**config.mk**
```make
export PLATFORM = ihp-sg13g2
export DESIGN_NAME = vga_controller_flat
export DESIGN_NICKNAME = d
export VERILOG_FILES = /design/src/rtl/vga_pkg.sv /design/src/rtl/vga_if.sv /design/src/rtl/vga_sync_counter.sv /design/src/rtl/vga_controller.sv /design/src/flat_wrapper.sv
export SDC_FILE = /design/constraint.sdc
export NUM_CORES = 1
export LEC_CHECK = 0
export ABC_CLOCK_PERIOD_IN_PS = 2800
export BUFFER_PORTS_ARGS = -buffer_cell sg13g2_buf_2
export CAP_MARGIN = 20
export CORE_MARGIN = 18
export CORE_UTILIZATION = 26
export CTS_CLUSTER_SIZE = 7
export DETAILED_ROUTE_END_ITERATION = 10
export PLACE_DENSITY = 0.57
export SETUP_SLACK_MARGIN = 0.1
export SYNTH_ARGS = -nofsm -noshare
export SYNTH_HDL_FRONTEND = slang
export SYNTH_SLANG_ARGS = --single-unit
```
**constraint.sdc**
```tcl
create_clock -name CLOCK_25 -period 2.8 [get_ports CLOCK_25]
set_clock_uncertainty 0.2 [all_clocks]
set_input_delay 0.56 -clock CLOCK_25 [delete_from_list [all_inputs] [get_ports CLOCK_25]]
set_output_delay 0.56 -clock CLOCK_25 [all_outputs]
set_load 0.02 [all_outputs]
```
**src/rtl/vga_pkg.sv**
```systemverilog
// vga_pkg: shared VGA 640x480@60 timing constants, widths, payload types and
// helpers. Imported by the controller, the counter sub-module and any image
// generator so that all of them agree on frame geometry and colour width.
package vga_pkg;

    // Horizontal timing, in pixel clocks
    localparam int unsigned H_VISIBLE = 640;
    localparam int unsigned H_FP      = 16;
    localparam int unsigned H_SYNC    = 96;
    localparam int unsigned H_BP      = 48;
    localparam int unsigned H_TOTAL   = H_VISIBLE + H_FP + H_SYNC + H_BP;

    // Vertical timing, in lines
    localparam int unsigned V_VISIBLE = 480;
    localparam int unsigned V_FP      = 10;
    localparam int unsigned V_SYNC    = 2;
    localparam int unsigned V_BP      = 33;
    localparam int unsigned V_TOTAL   = V_VISIBLE + V_FP + V_SYNC + V_BP;

    // Visible frame geometry shared with the image generator
    localparam int unsigned FRAME_WIDTH  = 640;
    localparam int unsigned FRAME_HEIGHT = 480;

    localparam int unsigned COLOR_W     = 3;
    localparam int unsigned CNT_W       = 12;
    localparam int unsigned FRAME_CNT_W = 16;

    // First and last counter value whose following cycle drives sync low
    localparam int unsigned H_SYNC_FIRST = H_VISIBLE + H_FP;
    localparam int unsigned H_SYNC_LAST  = H_VISIBLE + H_FP + H_SYNC - 1;
    localparam int unsigned V_SYNC_FIRST = V_VISIBLE + V_FP;
    localparam int unsigned V_SYNC_LAST  = V_VISIBLE + V_FP + V_SYNC - 1;

    typedef logic [CNT_W-1:0]       coord_t;
    typedef logic [COLOR_W-1:0]     color_t;
    typedef logic [FRAME_CNT_W-1:0] frame_cnt_t;

    // Registered pin stage towards the DAC / connector
    typedef struct packed {
        color_t rgb;
        logic   hsync;
        logic   vsync;
    } vga_pins_t;

    // Inclusive range test on a counter value
    function automatic logic in_range(coord_t v, coord_t lo, coord_t hi);
        return (v >= lo) && (v <= hi);
    endfunction

endpackage

```
**src/rtl/vga_if.sv**
```systemverilog
// vga_if: bundle between the VGA controller and its image generator / pins.
//   master : controller side (drives timing, pins, frame_cnt; reads color)
//   slave  : generator / observer side (drives color; reads everything else)
interface vga_if
    import vga_pkg::*;
();
    color_t     color;
    coord_t     x;
    coord_t     y;
    logic       active;
    logic       frame_start;
    color_t     vga_rgb;
    logic       vga_hsync;
    logic       vga_vsync;
    frame_cnt_t frame_cnt;

    modport master (
        input  color,
        output x, y, active, frame_start,
        output vga_rgb, vga_hsync, vga_vsync, frame_cnt
    );

    modport slave (
        output color,
        input  x, y, active, frame_start,
        input  vga_rgb, vga_hsync, vga_vsync, frame_cnt
    );
endinterface

```
**src/rtl/vga_sync_counter.sv**
```systemverilog
// vga_sync_counter: owns the x/y raster counters and their wrap rules.
//   CLOCK_25  pixel clock
//   RESET_N   async active-low reset
//   x, y      registered counters
//   x_next_c  value x takes at the next edge (combinational)
//   y_next_c  value y takes at the next edge (combinational)
module vga_sync_counter
    import vga_pkg::*;
(
    input  logic   CLOCK_25,
    input  logic   RESET_N,
    output coord_t x,
    output coord_t y,
    output coord_t x_next_c,
    output coord_t y_next_c
);

    coord_t x_q;
    coord_t y_q;
    logic   x_wrap_c;

    // Out-of-range values (>= total) are treated as a wrap point
    always_comb begin
        x_wrap_c = (x_q >= CNT_W'(H_TOTAL - 1));
        x_next_c = x_wrap_c ? '0 : x_q + CNT_W'(1);
        y_next_c = y_q;
        if (y_q >= CNT_W'(V_TOTAL)) begin
            y_next_c = '0;
        end else if (x_wrap_c) begin
            y_next_c = (y_q == CNT_W'(V_TOTAL - 1)) ? '0 : y_q + CNT_W'(1);
        end
    end

    always_ff @(posedge CLOCK_25 or negedge RESET_N) begin
        if (!RESET_N) begin
            x_q <= '0;
            y_q <= '0;
        end else begin
            x_q <= x_next_c;
            y_q <= y_next_c;
        end
    end

    assign x = x_q;
    assign y = y_q;

endmodule

```
**src/rtl/vga_controller.sv**
```systemverilog
// vga_controller: 640x480@60 VGA timing generator with registered pin stage.
//   CLOCK_25  25 MHz pixel clock
//   RESET_N   async active-low reset
//   bus       vga_if.master: color in; x, y, active, frame_start, vga_rgb,
//             vga_hsync, vga_vsync, frame_cnt out
// Optional feature: define VGA_FRAME_COUNT_EN to count completed frames on
// frame_cnt; otherwise frame_cnt is tied to zero.
module vga_controller
    import vga_pkg::*;
(
    input  logic CLOCK_25,
    input  logic RESET_N,
    vga_if.master bus
);

    coord_t    x;
    coord_t    y;
    coord_t    x_next_c;
    coord_t    y_next_c;
    logic      active_q;
    logic      frame_start_q;
    vga_pins_t pins_q;

    vga_sync_counter u_sync (
        .CLOCK_25 (CLOCK_25),
        .RESET_N  (RESET_N),
        .x        (x),
        .y        (y),
        .x_next_c (x_next_c),
        .y_next_c (y_next_c)
    );

    // active/frame_start decode the next x/y so they line up with the current
    // registered x/y; pins decode the current x/y so they lag by one cycle.
    always_ff @(posedge CLOCK_25 or negedge RESET_N) begin
        if (!RESET_N) begin
            active_q      <= 1'b0;
            frame_start_q <= 1'b0;
            pins_q        <= '{rgb: '0, hsync: 1'b1, vsync: 1'b1};
        end else begin
            active_q      <= (x_next_c < CNT_W'(FRAME_WIDTH)) &&
                             (y_next_c < CNT_W'(FRAME_HEIGHT));
            frame_start_q <= (x_next_c == '0) && (y_next_c == '0);
            pins_q.rgb    <= active_q ? bus.color : '0;
            pins_q.hsync  <= !in_range(x, CNT_W'(H_SYNC_FIRST), CNT_W'(H_SYNC_LAST));
            pins_q.vsync  <= !in_range(y, CNT_W'(V_SYNC_FIRST), CNT_W'(V_SYNC_LAST));
        end
    end

    assign bus.x           = x;
    assign bus.y           = y;
    assign bus.active      = active_q;
    assign bus.frame_start = frame_start_q;
    assign bus.vga_rgb     = pins_q.rgb;
    assign bus.vga_hsync   = pins_q.hsync;
    assign bus.vga_vsync   = pins_q.vsync;

`ifdef VGA_FRAME_COUNT_EN
    frame_cnt_t frame_cnt_q;
    logic       frame_wrap_c;

    // A frame completes on the edge where y wraps back to line 0
    assign frame_wrap_c = (x >= CNT_W'(H_TOTAL - 1)) && (y == CNT_W'(V_TOTAL - 1));

    always_ff @(posedge CLOCK_25 or negedge RESET_N) begin
        if (!RESET_N) begin
            frame_cnt_q <= '0;
        end else if (frame_wrap_c) begin
            frame_cnt_q <= frame_cnt_q + FRAME_CNT_W'(1);
        end
    end

    assign bus.frame_cnt = frame_cnt_q;
`else
    assign bus.frame_cnt = '0;
`endif

endmodule
```
**src/flat_wrapper.sv**
```systemverilog
// flat-port wrapper written by rule: the top's interface ports become plain ports
module vga_controller_flat import vga_pkg::*;
  (CLOCK_25, RESET_N, bus_color, bus_x, bus_y, bus_active, bus_frame_start, bus_vga_rgb, bus_vga_hsync, bus_vga_vsync, bus_frame_cnt);
  vga_if bus_i ();
  input  logic CLOCK_25;
  input  logic RESET_N;
  input wire logic [$bits(bus_i.color)-1:0] bus_color;
  output wire logic [$bits(bus_i.x)-1:0] bus_x;
  output wire logic [$bits(bus_i.y)-1:0] bus_y;
  output wire logic [$bits(bus_i.active)-1:0] bus_active;
  output wire logic [$bits(bus_i.frame_start)-1:0] bus_frame_start;
  output wire logic [$bits(bus_i.vga_rgb)-1:0] bus_vga_rgb;
  output wire logic [$bits(bus_i.vga_hsync)-1:0] bus_vga_hsync;
  output wire logic [$bits(bus_i.vga_vsync)-1:0] bus_vga_vsync;
  output wire logic [$bits(bus_i.frame_cnt)-1:0] bus_frame_cnt;
  assign bus_i.color = bus_color;
  assign bus_x = bus_i.x;
  assign bus_y = bus_i.y;
  assign bus_active = bus_i.active;
  assign bus_frame_start = bus_i.frame_start;
  assign bus_vga_rgb = bus_i.vga_rgb;
  assign bus_vga_hsync = bus_i.vga_hsync;
  assign bus_vga_vsync = bus_i.vga_vsync;
  assign bus_frame_cnt = bus_i.frame_cnt;
  vga_controller u_core (.CLOCK_25(CLOCK_25), .RESET_N(RESET_N), .bus(bus_i));
endmodule
```
==> results.yml <==
run_status:
  outcome: "complete, no violations"
layout:
  fin_area_sq_um: 3041
  diodes: 0
  multi_input_area_sq_um: 1129
  fillers: 693
  seq_area_sq_um: 1323
  fin_nets: 213
  fin_cells: 207
  drive_gt1_share_pct: 18.84
  syn_to_final_growth_pct: 11.73
logic_synthesis:
  ys_seq_elements: 27
  synth.distinct_cells: 32
  synthCells: 169
  synth.avg_cell_area_sq_um: 16.10
  yosysWarnings: 1
  synthSimpleGateAreaFrac_pct: 26.73
  synth_compound_area_share_pct: 5.529
  synthesis.area_sq_um: 2722
  synth_mux_area_share_pct: 0.6667
  synth_comb_area_leader: "simple AND/OR/NAND/NOR gates"
  ys_seq_area_share_pct: 48.60
  synth_top_flop_cell: "dfrbpq_1"
  synth_xor_area_share_pct: 8.534
grt:
  grt_max_degree: 9
  antenna_found_initial: 0
  grt.overflow.total: 0
  grt_pass1_vias: 1226
  grt_pass1_wl_mm: 8.208
  grt_usage_pct: 3.793
sta:
  tightest_slew_ns: 0.2652
  fmax_mhz: 585.5
  holdWs_ns: 0.09699
  min_period_ns: 1.708
  max_slew_margin_pct: 89.42
  drv_fanout: 0
  rsz0062_at_grt: "false"
  finalMaxSlewViolations: 0
  fin_crit_sh_pct: 61.00
  final_hold_viol_count: 0
  layout_setup_ws_ns: 1.092
  setup_tns_ns: 0
  finalSetupViolCount: 0
critical_path:
  worst_setup_path_end_kind: "flop"
  required_ns: 2.65
  cp_slowest_stage_delay_ns: 0.28
  start_kind: "flop"
  timing.rr.end: "u_core.bus.frame_start"
  r2r_cells: 7
  startpoint: "u_core.u_sync.x[0]"
  path_cells: "and4_1 -> a21o_2 -> buf_1 -> nand2b_1 -> xnor2_1 -> or3_1 -> a221oi_1"
  slowest_stage: "and4_1"
  cp_data_arrival_time_ns: 1.56
  r2r_slack_ns: 1.09
  cp_max_fo: 8
  timing.rr.start: "u_core.u_sync.x[0]"
  worstSetupPathType: "flop to flop"
  endpoint: "u_core.bus.frame_start"
placed_design:
  dp.cells: 201
  post-place-ws_ns: 1.127
  gp_congestion: 0.5318
  hpwl_mm: 4.196
  portBuffers: 31
  placed_area_sq_um: 2963
clock_network:
  cts_buffers: 5
  h-tree-depth: 2
  cts_root_buf: "buf_4"
  hold_buffers: 0
  clk_latency_ns: 0.20
  ctsResizeCount: 0
  clk_pin_slew_ns: 0.05
  cts_tree: "done"
  cts.sinks: 27
  postCtsSetupBuffers: 0
  cts.path.max_buffers: 2
flow_run:
  maxCapViolCount: 0
route:
  dr.pass1.iters: 4
  finalWirelength_mm: 5.260
  drt_iter0_markers: 80
  via_count: 1192
  via_per_inst: 5.758
  ant_nets: 0
  drc_errors: 0
  wl_per_cell_um: 25.41
floorplan:
  dieWidth_um: 138.3
  ioPinCount: 52
  start_util_pct: 27.21
  core_area_sq_um: 10000
  die_h_um: 138.3
  nWellTaps: 0
  rows: 26
  die_area_sq_um: 19130
power_and_ir_drop:
  vdd_drop_max_uv: 1908
  p_per_area_nw_per_um2: 225.0
  power_leakage_nw: 440.7
min_path:
  min_path_type: "flop to flop"
  hold_path_depth: 1
-- layout make-up --
cell class	instances	share of cell area (%)
inverter	5	0.8950
tie	20	4.773
clock inverter	1	0.1790
timing repair buffer	39	11.16
multi-input combinational	110	37.11
sequential	27	43.50
clock buffer	5	2.387
-- sequential cells by signal (all words and copies together), names as in the netlist --
register,count
u_core.bus.active,1
u_core.u_sync.x,10
u_core.bus.vga_rgb,3
u_core.bus.vga_hsync,1
u_core.bus.frame_start,1
u_core.bus.vga_vsync,1
u_core.u_sync.y,10
-- Yosys cell counts, types with 2 or more instances --
cell,n,area [sq um]
a21o_1,2,25.40
a21oi_1,3,27.22
a22oi_1,3,32.55
and2_1,14,127.0
and3_1,3,38.10
and4_1,3,43.55
buf_1,22,159.7
buf_4,2,29.03
buf_8,2,47.17
dfrbpq_1,27,1323
inv_1,5,27.22
nand2_1,13,94.35
nand2b_1,3,27.22
nand3_1,7,63.50
nand3b_1,2,25.40
nand4_1,5,54.43
nor2_1,18,130.6
nor3_1,3,27.22
o21ai_1,4,36.29
or3_1,2,25.40
xnor2_1,8,116.1
xor2_1,8,116.1
-- metrics by stage --
stage                     power (mW)  utilization [%]
after global routing          0.7076            30.41
after global placement        0.5412            29.63
final                         0.6841            30.41
after detailed placement      0.5414            29.63
after CTS                     0.6901            30.41
after floorplan               0.5379                -
-- cells in the final DEF, fill, tap and decap left out --
| cell type | synthesis | layout |
|---|---|---|
| and4_1 | 3 | 3 |
| or2_1 | 1 | 1 |
| nand2_1 | 13 | 13 |
| and4_2 | 1 | 1 |
| a21oi_1 | 3 | 3 |
| nor2_1 | 18 | 18 |
| o21ai_1 | 4 | 4 |
| or4_1 | 1 | 1 |
| nand2b_1 | 3 | 3 |
| a221oi_1 | 1 | 1 |
| mux2_1 | 1 | 1 |
| buf_1 | 22 | 8 |
| and2_1 | 14 | 14 |
| dfrbpq_1 | 27 | 27 |
| buf_2 | 0 | 31 |
| nor4_1 | 1 | 1 |
| buf_4 | 2 | 5 |
| xnor2_1 | 8 | 8 |
| tielo | 1 | 20 |
| nand3b_1 | 2 | 2 |
| xor2_1 | 8 | 8 |
| and3_1 | 3 | 3 |
| a22oi_1 | 3 | 3 |
| a21o_2 | 1 | 1 |
| inv_1 | 5 | 6 |
| nand4_1 | 5 | 5 |
| or2_2 | 1 | 1 |
| or3_1 | 2 | 2 |
| nor3_1 | 3 | 3 |
| nand3_1 | 7 | 7 |
| a21o_1 | 2 | 2 |
| nor2b_1 | 1 | 1 |
-- routing by layer --
| metal | up-vias | GRT usage (%) | wire (um) |
|---|---|---|---|
| Metal5 | - | 0 | 0 |
| Metal1 | 623 | - | - |
| Metal4 | 0 | 0 | 37 |
| Metal2 | 559 | 8.914 | 2632 |
| Metal3 | 10 | 6.533 | 2590 |
-- worst max-delay path, delay by kind of cell, from the launching register on --
family	cells	cell delay, ns
AOI/OAI and AO/OA	2	0.31
xor gates and xnor gates	1	0.13
buffers and inverters	1	0.15
DFF	1	0.24
and+or+nand+nor	3	0.55
-- kinds of logic (layout without fill, tap and decap cells) --
family                    after synthesis  count (layout)
AOI/OAI and AO/OA                      14              14
other                                   1              20
xor gates and xnor gates               16              16
DFF                                    27              27
and+or+nand+nor                        79              79
muxes                                   1               1
buffers and inverters                  31              50
-- power by group --
part           internal, mW  switching [mW]
Combinational       0.00383          0.0188
Clock                0.0672          0.0813
Sequential            0.512        0.000250
Total                 0.583           0.100
-- worst min-delay path by stage --
stage | slack, ns | start | end
after floorplan | 0.14 | u_core.bus.active | u_core.bus.vga_rgb[0]
after global placement | 0.08 | u_core.bus.active | u_core.bus.vga_rgb[0]
after detailed placement | 0.09 | u_core.bus.active | u_core.bus.vga_rgb[2]
after CTS | 0.10 | u_core.bus.active | u_core.bus.vga_rgb[2]
after global routing | 0.11 | u_core.bus.active | u_core.bus.vga_rgb[2]
final | 0.1 | u_core.bus.active | u_core.bus.vga_rgb[2]
Note: power is estimated with default switching activity, not from simulation.
